`src/rtl/li_credit_source.sv`:
```
// rtl/li_credit_source.sv - credit-gated arithmetic sample source with run/pause/done control
module li_credit_source #(
  parameter int DATA_WIDTH = 16,
  parameter int FIFO_ADDR  = 4,
  parameter int NUM_WORDS  = 1024,
  parameter int SEED       = 0,
  parameter int STEP       = 1
) (
  input  logic                  clock,
  input  logic                  reset,
  input  logic                  i_start,
  input  logic                  i_pause,
  input  logic                  i_li_feedback,
  output logic [DATA_WIDTH-1:0] o_data,
  output logic                  o_valid,
  output logic                  o_done,
  output logic [31:0]           o_count,
  output logic [FIFO_ADDR:0]    o_credits,
  output logic                  o_credit_err
);

  typedef enum logic [1:0] {
    ST_IDLE = 2'd0,
    ST_RUN  = 2'd1,
    ST_DONE = 2'd2
  } state_t;

  localparam logic [DATA_WIDTH-1:0] SEED_V      = DATA_WIDTH'(SEED);
  localparam logic [DATA_WIDTH-1:0] STEP_V      = DATA_WIDTH'(STEP);
  localparam bit                    RUN_FOREVER = (NUM_WORDS == 0);
  localparam logic [31:0]           LAST_IDX    = 32'(NUM_WORDS - 1);
  localparam logic [FIFO_ADDR:0]    MAX_CREDITS = {1'b1, {FIFO_ADDR{1'b0}}};

  state_t                  state_q;
  state_t                  state_d;
  logic                    rst_meta;
  logic                    rst_sync;
  logic                    active;
  logic                    issue;
  logic                    run_entry;
  logic                    credit_ret;
  logic [DATA_WIDTH-1:0]   value_q;

  // Two-flop synchroniser on reset release; logic stays frozen until it reports ready
  always_ff @(posedge clock or negedge reset) begin
    if (!reset) begin
      rst_meta <= 1'b0;
      rst_sync <= 1'b0;
    end else begin
      rst_meta <= 1'b1;
      rst_sync <= rst_meta;
    end
  end

  assign active     = rst_sync;
  assign credit_ret = active & i_li_feedback;

  // State register
  always_ff @(posedge clock or negedge reset) begin
    if (!reset) begin
      state_q <= ST_IDLE;
    end else begin
      state_q <= state_d;
    end
  end

  // Next state, issue decision and run-entry strobe
  always_comb begin
    state_d   = state_q;
    issue     = 1'b0;
    run_entry = 1'b0;
    if (active) begin
      case (state_q)
        ST_IDLE, ST_DONE: begin
          if (i_start) begin
            state_d   = ST_RUN;
            run_entry = 1'b1;
          end
        end
        ST_RUN: begin
          // Issue uses the credit count as it stood before this edge
          if ((o_credits != '0) && !i_pause) begin
            issue = 1'b1;
            if (!RUN_FOREVER && (o_count == LAST_IDX)) begin
              state_d = ST_DONE;
            end
          end
        end
        default: state_d = ST_IDLE;
      endcase
    end
  end

  assign o_done = (state_q == ST_DONE);

  // Word generation: register the current value and advance the sequence pointer
  always_ff @(posedge clock or negedge reset) begin
    if (!reset) begin
      o_valid <= 1'b0;
      o_data  <= '0;
      o_count <= '0;
      value_q <= SEED_V;
    end else begin
      o_valid <= issue;
      if (run_entry) begin
        o_count <= '0;
        value_q <= SEED_V;
      end else if (issue) begin
        o_data  <= value_q;
        value_q <= value_q + STEP_V;
        if (o_count != 32'hFFFF_FFFF) begin
          o_count <= o_count + 32'd1;
        end
      end
    end
  end

  // Credit accounting: spend on issue, refill on return, flag returns beyond capacity
  always_ff @(posedge clock or negedge reset) begin
    if (!reset) begin
      o_credits    <= MAX_CREDITS;
      o_credit_err <= 1'b0;
    end else begin
      case ({issue, credit_ret})
        2'b10: o_credits <= o_credits - 1'b1;
        2'b01: begin
          if (o_credits == MAX_CREDITS) begin
            o_credit_err <= 1'b1;
          end else begin
            o_credits <= o_credits + 1'b1;
          end
        end
        default: o_credits <= o_credits;
      endcase
    end
  end

endmodule
```
`config.mk`:
```
export PLATFORM = asap7
export DESIGN_NAME = li_credit_source
export DESIGN_NICKNAME = d
export VERILOG_FILES = /design/src/rtl/li_credit_source.sv
export SDC_FILE = /design/constraint.sdc
export NUM_CORES = 1
export LEC_CHECK = 0
export ABC_AREA = 1
export ABC_CLOCK_PERIOD_IN_PS = 262
export BUFFER_PORTS_ARGS = -buffer_cell BUFx2_ASAP7_75t_R
export CAP_MARGIN = 20
export CORE_UTILIZATION = 53
export CORNER = BC
export DETAILED_ROUTE_END_ITERATION = 7
export PLACE_DENSITY = 0.78
export SYNTH_ARGS = -nofsm -noshare
export SYNTH_HDL_FRONTEND = slang
export SYNTH_SLANG_ARGS = --single-unit
```
`constraint.sdc`:
```
# times in ps, capacitances in fF
create_clock -name clock -period 262 [get_ports clock]
set_clock_uncertainty 15 [all_clocks]
set_input_delay 26.2 -clock clock [delete_from_list [all_inputs] [get_ports clock]]
set_output_delay 26.2 -clock clock [all_outputs]
set_load 5 [all_outputs]
```
==> metrics.cfg, run 1 <==
[run_status]
outcome = completed

[timing]
setup_viol_count_final = 0
hold_violations = 0
finalCriticalPeriod_ps = 259
worst_pin_slew_ps = 106
post-route-period-util_pct = 99.0
slew_headroom_pct = 67.0
rsz0062_at_grt = true
slew_viol_final = 0
setup-tns-final_ps = 0
fmax_ghz = 3.85

[die]
fp.dieArea_um2 = 176
placementRows = 41
io_pins = 61
coreArea_um2 = 124
die_w_um = 13.3
initial_core_util_pct = 54.2
die_h_um = 13.3

[worst_hold_path]
hold_path.class = primary input to flop

[placed_design]
routabilityCongestion = 0.540
port_buffers = 60
post_dp_cell_area_um2 = 78.4
hpwl_um = 941

[synthesis]
synth_top_area_cell = DFFASRHQNx1
synth_cells = 512
yosys_most_used_dff = DFFASRHQNx1
yosysUniqueCellTypes = 34
ys_ff_latch = 75
ys_warn_count = 1
async_flop_share_pct = 100
synth_area_per_cell_um2 = 0.132
yosys-top-cells-count = 90 x INVx1, 75 x DFFASRHQNx1, 71 x NOR2x1
ys_seq_area_share_pct = 42.2
synth.top_cell.area_share_pct = 42.2
synth_area_um2 = 67.3
synth_area_leaders = DFFASRHQNx1 42%, NOR2x1 9.2%, NAND2x1 7.5%
synth_most_common_cell = INVx1

[global_route]
first_global_vias = 4652
grt_max_degree = 37
gr-total-overflow = 0
grt_usage_pct = 9.10
grt_pass1_wl_um = 2110

[drt]
first_pass_iters = 3
drc = 0
wl_um = 1270
dr_total_vias = 4744
wl_per_cell_um = 1.67
ant_nets = 0
avgViaCountPerCell = 6.21
drt_first_iter_violations = 79

[cts]
path_clk_slew_ps = 18
clock_path_buffers = 2
clockRootBuffer = BUFx4
cts_inserted_buffers = 9
clock_sinks = 75
clock_latency_ps = 47
cts_tree = built
htreeDepth = 3

[final_layout]
fillCellCount = 666
nets = 684
final_cell_area_um2 = 81.1
diodes = 0
area_delta_synth_final_pct = 20.5
drive_above_1_share_pct = 25.1

[worst_setup_path]
crit_family = simple AND/OR/NAND/NOR gates
path_max_fanout = 3
crit_buf_inv = 1
crit_slowest_cell = DFFASRHQNx1
cp.arrival_ps = 279
crit_path_end_kind = flop
path_class = flop to flop
crit_top_cell = NAND2x1
required_ps = 281
cpPeakStageDelay_ps = 47
cp-start-kind = flop
crit_chain = NAND2x1 > NOR2x1 > AOI21x1 > AOI21x1 > FAx1 > BUFx3 > AND3x1 > NAND2x1 > OAI21x1 > NAND2x1 > XOR2x2

[power_and_ir_drop]
ir_worst_vdd_mv = 9.87
p_leak_nw = 41.0
p_per_area_mw_per_mm2 = 18200

[run]
max_cap_viol_count = 0

layout make-up:
type / count / area, um2 / share of cell area (%)
sequential: 75 / 28.4 / 35.1
clock buffer: 13 / 1.47 / 1.82
timing repair buffer: 97 / 7.87 / 9.71
multi-input combinational: 320 / 33.0 / 40.6
tie: 76 / 3.32 / 4.10
inverter: 98 / 4.42 / 5.45
tap: 82 / 2.39 / 2.95
clock inverter: 3 / 0.248 / 0.306
timing repair:
item	4_1_cts	5_1_grt
hold endpoints to repair	32	0
endpoints found under the setup margin	0	19
resized for setup	0	1
setup buffers	0	5
hold buffers	6	0
tightest hold or removal path: stages:
cell	delay [ps]
BUFx2	10
BUFx2	13
INVx1	5
AND3x1	11
AOI21x1	6
NAND2x1	6
cell usage in the layout (no fill, tap or decap), types with 6 or more instances in the layout:
cell | Yosys | layout
INVx1 | 90 | 89
TIEHIx1 | 1 | 76
DFFASRHQNx1 | 75 | 75
NOR2x1 | 71 | 71
BUFx2 | 14 | 68
NAND2x1 | 58 | 58
OAI21x1 | 42 | 42
AO21x1 | 31 | 31
BUFx3 | 1 | 25
AND3x1 | 23 | 23
AOI21x1 | 18 | 18
AND2x2 | 12 | 12
XOR2x2 | 11 | 11
OA21x2 | 10 | 10
INVx2 | 8 | 9
BUFx4 | 1 | 9
AND4x1 | 8 | 8
NAND3x1 | 6 | 6
BUFx6f | 2 | 6
where the power goes:
group	switching [mW]	internal (mW)	total, mW	leakage, nW
sequential	0.0649	0.403	0.468	7.78
clock	0.155	0.141	0.295	1.33
combinational	0.427	0.288	0.715	31.9
total	0.646	0.832	1.48	41.0
flip-flops by register name, summed over array words and instances, names as in the netlist:
name,flops
active,1
o_count,32
o_credit_err,1
o_credits,5
o_data,16
o_valid,1
rst_meta,1
state_q,2
value_q,16
cells by family after synthesis:
kind of cell / after synthesis / share of synthesized area (%)
AND/OR/NAND/NOR: 197 / 27.8
adder cells (fa/ha/maj): 2 / 0.606
AO/OA/AOI/OAI: 109 / 17.6
other: 1 / 0.0650
XOR/XNOR: 12 / 2.86
flip-flops: 75 / 42.2
buffers and inverters: 116 / 8.77
per-layer routing:
layer,up-vias,global-route usage [%],wire [um]
M1,1851,-,-
M2,2641,19.6,463
M3,203,19.3,676
M4,49,2.38,95
M5,0,3.03,37
M6,0,0,0
M7,-,0,0
metrics by stage:
stage,instances,hold WS [ps],setup slack (ps),utilization (%),power [mW]
2_1_floorplan,587,-14.6,-10.2,-,0.997
3_3_place_gp,737,16.0,9.78,63.1,1.16
3_5_place_dp,737,16.7,4.77,63.1,1.17
4_1_cts,759,0.000763,1.57,64.8,1.47
5_1_grt,764,0.466,-5.60,65.2,1.53
6_report,764,1.90,2.52,65.2,1.48
final timing paths:
kind | start | to | slack (ps) | cells past startpoint
max in group asynchronous | reset | value_q[3]$_DFFE_PN0P_ | 173 | 5
hold reg to reg | rst_meta$_DFF_PN0_ | active$_DFF_PN0_ | 17 | 1
setup / recovery | o_credits[3]$_DFFE_PN0P_ | o_credits[4]$_DFFE_PN1P_ | 3 | 11
setup reg to reg | o_credits[3]$_DFFE_PN0P_ | o_credits[4]$_DFFE_PN1P_ | 3 | 11
min in group asynchronous | reset | o_credits[4]$_DFFE_PN1P_ | 9 | 5
hold / removal | i_start | state_q[1]$_DFFE_PN0P_ | 2 | 6
Note: power is estimated with default switching activity, not from simulation.
==> run 2, diff against run 1 <==
--- a/config.mk
+++ b/config.mk
@@ -12,7 +12,8 @@
 export CORE_UTILIZATION = 53
 export CORNER = BC
 export DETAILED_ROUTE_END_ITERATION = 7
-export PLACE_DENSITY = 0.78
+export PLACE_DENSITY = 0.87
+export SLEW_MARGIN = 20
 export SYNTH_ARGS = -nofsm -noshare
 export SYNTH_HDL_FRONTEND = slang
 export SYNTH_SLANG_ARGS = --single-unit
==> metrics.cfg, run 2 (synthesized netlist as in run 1, its figures left out) <==
[run_status]
outcome = completed

[cts]
clock_sinks = 75
cts_tree = built
clock_latency_ps = 49
htreeDepth = 3
clockRootBuffer = BUFx4
path_clk_slew_ps = 20
clock_path_buffers = 2
cts_inserted_buffers = 9

[worst_setup_path]
cp.arrival_ps = 282
r2r_cells = 11
crit_family = simple AND/OR/NAND/NOR gates
crit_buf_inv = 1
crit_chain = NAND2x1 > NOR2x1 > AOI21x1 > AOI21x1 > FAx1 > BUFx3 > AND3x1 > NAND2x1 > OAI21x1 > NAND2x1 > XOR2x2
crit_top_cell = NAND2x1
crit_path_end_kind = flop
required_ps = 284
rrSetupSlack_ps = 2
path_class = flop to flop
startpoint = o_credits[2]$_DFFE_PN0P_
timing.rr.start = o_credits[2]$_DFFE_PN0P_
cp-start-kind = flop
rr_endpoint = o_credits[4]$_DFFE_PN1P_
crit_slowest_cell = DFFASRHQNx1
cpPeakStageDelay_ps = 47
path_max_fanout = 4

[global_route]
grt_pass1_wl_um = 2110
grt_usage_pct = 9.19
first_global_vias = 4636
grt_max_degree = 37
gr-total-overflow = 0

[die]
fp.dieArea_um2 = 176
io_pins = 61
die_w_um = 13.3
die_h_um = 13.3
placementRows = 41
initial_core_util_pct = 54.2
coreArea_um2 = 124

[placed_design]
post_dp_cell_area_um2 = 78.5
pre_cts_slack_ps = -4.34
hpwl_um = 949
port_buffers = 60
routabilityCongestion = 0.575

[timing]
worst_pin_slew_ps = 109
setup_viol_count_final = 0
fmax_ghz = 3.85
setup_ws_ps = 2.06
finalCriticalPeriod_ps = 260
post-route-period-util_pct = 99.2
slew_viol_final = 0
timing.hold.ws_ps = 6.59
rsz0062_at_grt = true
hold_violations = 0
slew_headroom_pct = 66.0

[drt]
drc = 0
avgViaCountPerCell = 6.26
wl_um = 1270
first_pass_iters = 2
drt_first_iter_violations = 86
ant_nets = 0
wl_per_cell_um = 1.65
dr_total_vias = 4815

[final_layout]
nets = 689
top_register = o_count
final_cell_area_um2 = 81.4
fillCellCount = 613
final_common_cell = INVx1
diodes = 0
area_delta_synth_final_pct = 20.9
drive_above_1_share_pct = 25.6
largest_reg_flops = 32
final_cell_mix = 90 x INVx1, 76 x TIEHIx1, 75 x DFFASRHQNx1, 71 x NOR2x1, 67 x BUFx2
reg_top3 = o_count (32), o_data (16), value_q (16)

[power_and_ir_drop]
p_leak_nw = 41.3
p_per_area_mw_per_mm2 = 18000
ir_worst_vdd_mv = 14.4
combPwrFrac_pct = 48.5
p_seq_share_pct = 31.7
p_int_uw = 807
p_clk_share_pct = 19.8
netSwitchingFraction_pct = 45.1
switchingPower_uw = 662

[run]
max_cap_viol_count = 0

[worst_hold_path]
hold_path.class = primary input to async pin

[run 2: cell count changes in the layout (fill, tap and decap cells not counted), sizes merged]
cell  before  now
INV      101  104
BUF      110  112
[run 2: area by class of cell]
| class | instances | area (um2) | area share [%] |
|---|---|---|---|
| well taps | 82 | 2.39 | 2.94 |
| clock buffers | 10 | 1.09 | 1.34 |
| flip-flops and latches | 75 | 28.4 | 34.9 |
| clock inverters | 6 | 0.583 | 0.716 |
| tie cells | 76 | 3.32 | 4.08 |
| repair buffers | 102 | 8.21 | 10.1 |
| multi-input cells | 320 | 33.0 | 40.5 |
| inverters | 98 | 4.40 | 5.41 |
[run 2: timing repair]
action	CTS	global route
gates resized for setup	0	4
hold endpoints to repair	35	0
hold buffers	7	0
pin swaps	2	5
setup buffers	1	6
setup endpoints to repair	2	29
[run 2: worst max-delay path by stage]
stage                          endpoint  slack, ps  depth (start not counted)
2_1_floorplan  o_credits[3]$_DFFE_PN0P_        -10                          9
3_3_place_gp   o_credits[3]$_DFFE_PN0P_          7                          9
3_5_place_dp   o_credits[3]$_DFFE_PN0P_         -4                          9
4_1_cts        o_credits[4]$_DFFE_PN1P_       -0.2                         11
5_1_grt        o_credits[4]$_DFFE_PN1P_         -3                         11
6_report       o_credits[4]$_DFFE_PN1P_          2                         11
[run 2: metrics by stage]
| step | setup TNS, ps | utilization (%) | cells | power [mW] |
|---|---|---|---|---|
| floorplan | -10.2 | - | 587 | 0.997 |
| global placement | 0 | 63.1 | 739 | 1.15 |
| detailed placement | -4.34 | 63.1 | 739 | 1.16 |
| CTS | -0.153 | 65.0 | 763 | 1.46 |
| global route | -4.14 | 65.5 | 769 | 1.52 |
| finish | 0 | 65.5 | 769 | 1.47 |
[run 2: power groups by stage]
stage | combinational (mW) | clock, mW | sequential, mW
after global routing | 0.744 | 0.308 | 0.470
after detailed placement | 0.688 | 0 | 0.475
after CTS | 0.699 | 0.293 | 0.466
final | 0.713 | 0.290 | 0.466
after global placement | 0.679 | 0 | 0.474
after floorplan | 0.508 | 0 | 0.489
[run 2: tightest hold or removal path, cell delays in order]
cell and delay (ps):
BUFx2 10, BUFx2 11, BUFx2 11, BUFx2 16, BUFx2 18
[run 2: per-layer routing]
| layer | routed length, um | share of wire (%) | GRT usage (%) | vias up |
|---|---|---|---|---|
| M1 | - | - | - | 1861 |
| M2 | 427 | 34 | 19.4 | 2623 |
| M3 | 654 | 52 | 19.0 | 274 |
| M4 | 132 | 10 | 3.22 | 57 |
| M5 | 55 | 4.3 | 3.47 | 0 |
| M6 | 0 | 0 | 0 | 0 |
| M7 | 0 | 0 | 0 | - |
==> run 3, diff against run 2 <==
--- a/config.mk
+++ b/config.mk
@@ -9,10 +9,10 @@
 export ABC_CLOCK_PERIOD_IN_PS = 262
 export BUFFER_PORTS_ARGS = -buffer_cell BUFx2_ASAP7_75t_R
 export CAP_MARGIN = 20
-export CORE_UTILIZATION = 53
+export CORE_UTILIZATION = 45
 export CORNER = BC
 export DETAILED_ROUTE_END_ITERATION = 7
-export PLACE_DENSITY = 0.87
+export PLACE_DENSITY = 0.77
 export SLEW_MARGIN = 20
 export SYNTH_ARGS = -nofsm -noshare
 export SYNTH_HDL_FRONTEND = slang
==> metrics.cfg, run 3 (synthesized netlist as in run 1, its figures left out) <==
[power_and_ir_drop]
p_seq_share_pct = 31.5
combPwrFrac_pct = 48.4
netSwitchingFraction_pct = 44.7
ir_worst_vdd_mv = 4.66
p_per_area_mw_per_mm2 = 18100
p_clk_share_pct = 20.1
p_int_uw = 812
switchingPower_uw = 656
p_leak_nw = 41.0
power.total_mw = 1.47

[final_layout]
area_delta_synth_final_pct = 20.7
final_cell_area_um2 = 81.3
nets = 685
diodes = 0
postLayoutCoreUtil_pct = 54.8
fillCellCount = 795
final_common_cell = INVx1
final_cell_mix = 90 x INVx1, 76 x TIEHIx1, 75 x DFFASRHQNx1, 71 x NOR2x1, 67 x BUFx2
largest_reg_flops = 32
drive_above_1_share_pct = 25.0
reg_top3 = o_count (32), o_data (16), value_q (16)
top_register = o_count

[cts]
clock_sinks = 75
path_clk_slew_ps = 18
cts_inserted_buffers = 9
htreeDepth = 3
cts_tree = built
clockRootBuffer = BUFx4
clock_latency_ps = 48
clock_path_buffers = 2

[die]
die_h_um = 14.2
die_w_um = 14.2
initial_core_util_pct = 45.4
fp.dieArea_um2 = 203
coreArea_um2 = 148
placementRows = 45
io_pins = 61

[global_route]
globalRoutem2Util_pct = 17.0
gr-total-overflow = 0
use_m3_pct = 17.1
grtUsagem4_pct = 2.36
grt_pass1_wl_um = 2060
first_global_vias = 4561
grt-busiest-layer = M3
grt_max_degree = 37
grt_usage_pct = 7.99

[worst_setup_path]
cp-start-kind = flop
crit_path_end_kind = flop
timing.rr.start = o_credits[3]$_DFFE_PN0P_
r2r_cells = 11
startpoint = o_credits[3]$_DFFE_PN0P_
required_ps = 283
path_max_fanout = 4
cp.arrival_ps = 278
path_class = flop to flop

[timing]
setup-tns-final_ps = 0
slew_viol_final = 0
setup_viol_count_final = 0
slew_headroom_pct = 71.5
worst_pin_slew_ps = 91.3
fmax_ghz = 3.89
hold_violations = 0
finalCriticalPeriod_ps = 257
rsz0062_at_grt = true
post-route-period-util_pct = 98.2

[placed_design]
post_dp_cell_area_um2 = 78.9
port_buffers = 60
hpwl_um = 940
routabilityCongestion = 0.552

[drt]
drt_first_iter_violations = 67
wl_per_cell_um = 1.60
m2_length_um = 453
first_pass_iters = 4
ant_nets = 0
dr_total_vias = 4680
wl_m3_um = 652
avgViaCountPerCell = 6.05
drc = 0
wl_um = 1240
wl_m4_um = 98

[worst_hold_path]
hold_path.class = primary input to async pin

[run_status]
outcome = completed

[run]
max_cap_viol_count = 0

[run 3: stage by stage]
stage	cells	hold WS [ps]	setup slack, ps
after floorplan	587	-14.6	-10.2
after global placement	748	16.2	9.26
after detailed placement	748	16.8	5.27
after CTS	771	7.65	3.86
after global routing	773	6.18	-1.52
final	773	7.72	4.77
[run 3: layout make-up]
class                           count  area (um2)  share of cell area, %
Inverter                           98        4.40                   5.42
Tap cell                           90        2.62                   3.23
Sequential cell                    75        28.4                   35.0
Multi-Input combinational cell    320        33.0                   40.6
Timing Repair Buffer               98        7.83                   9.64
Clock inverter                      6       0.539                  0.664
Tie cell                           76        3.32                   4.09
Clock buffer                       10        1.15                   1.42
[run 3: worst paths after layout]
kind	endpoint	slack, ps
min in group clock	state_q[0]$_DFFE_PN0P_	10
max	o_credits[4]$_DFFE_PN1P_	5
max reg2reg	o_credits[4]$_DFFE_PN1P_	5
max in group asynchronous	o_credits[2]$_DFFE_PN0P_	179
min reg2reg	active$_DFF_PN0_	16
min	o_credits[4]$_DFFE_PN1P_	8
[run 3: power by group through the flow]
stage	combinational (mW)	clock, mW	sequential (mW)
global placement	0.694	0	0.472
global route	0.743	0.312	0.468
CTS	0.705	0.299	0.464
floorplan	0.508	0	0.489
detailed placement	0.700	0	0.474
finish	0.710	0.295	0.463
[run 3: timing repair]
action                                  4_1_cts  5_1_grt
hold endpoints to repair                     30        0
hold buffers                                  7        0
gates resized for setup                       0        0
endpoints found under the setup margin        0        8
setup buffers                                 0        2
[run 3: worst max-delay path, stage by stage (launching register included)]
cell         delay [ps]
DFFASRHQNx1          46
NAND2x1              17
NOR2x1               15
AOI21x1              19
AOI21x1              15
FAx1                 29
BUFx3                20
AND3x1               19
NAND2x1               9
OAI21x1               7
NAND2x1               8
XOR2x2               25
[run 3: metal layers]
metal / vias to the layer above / part of all wire (%)
M1: 1853 / -
M2: 2592 / 37
M3: 193 / 53
M4: 42 / 7.9
M5: 0 / 2.6
M6: 0 / 0
M7: - / 0
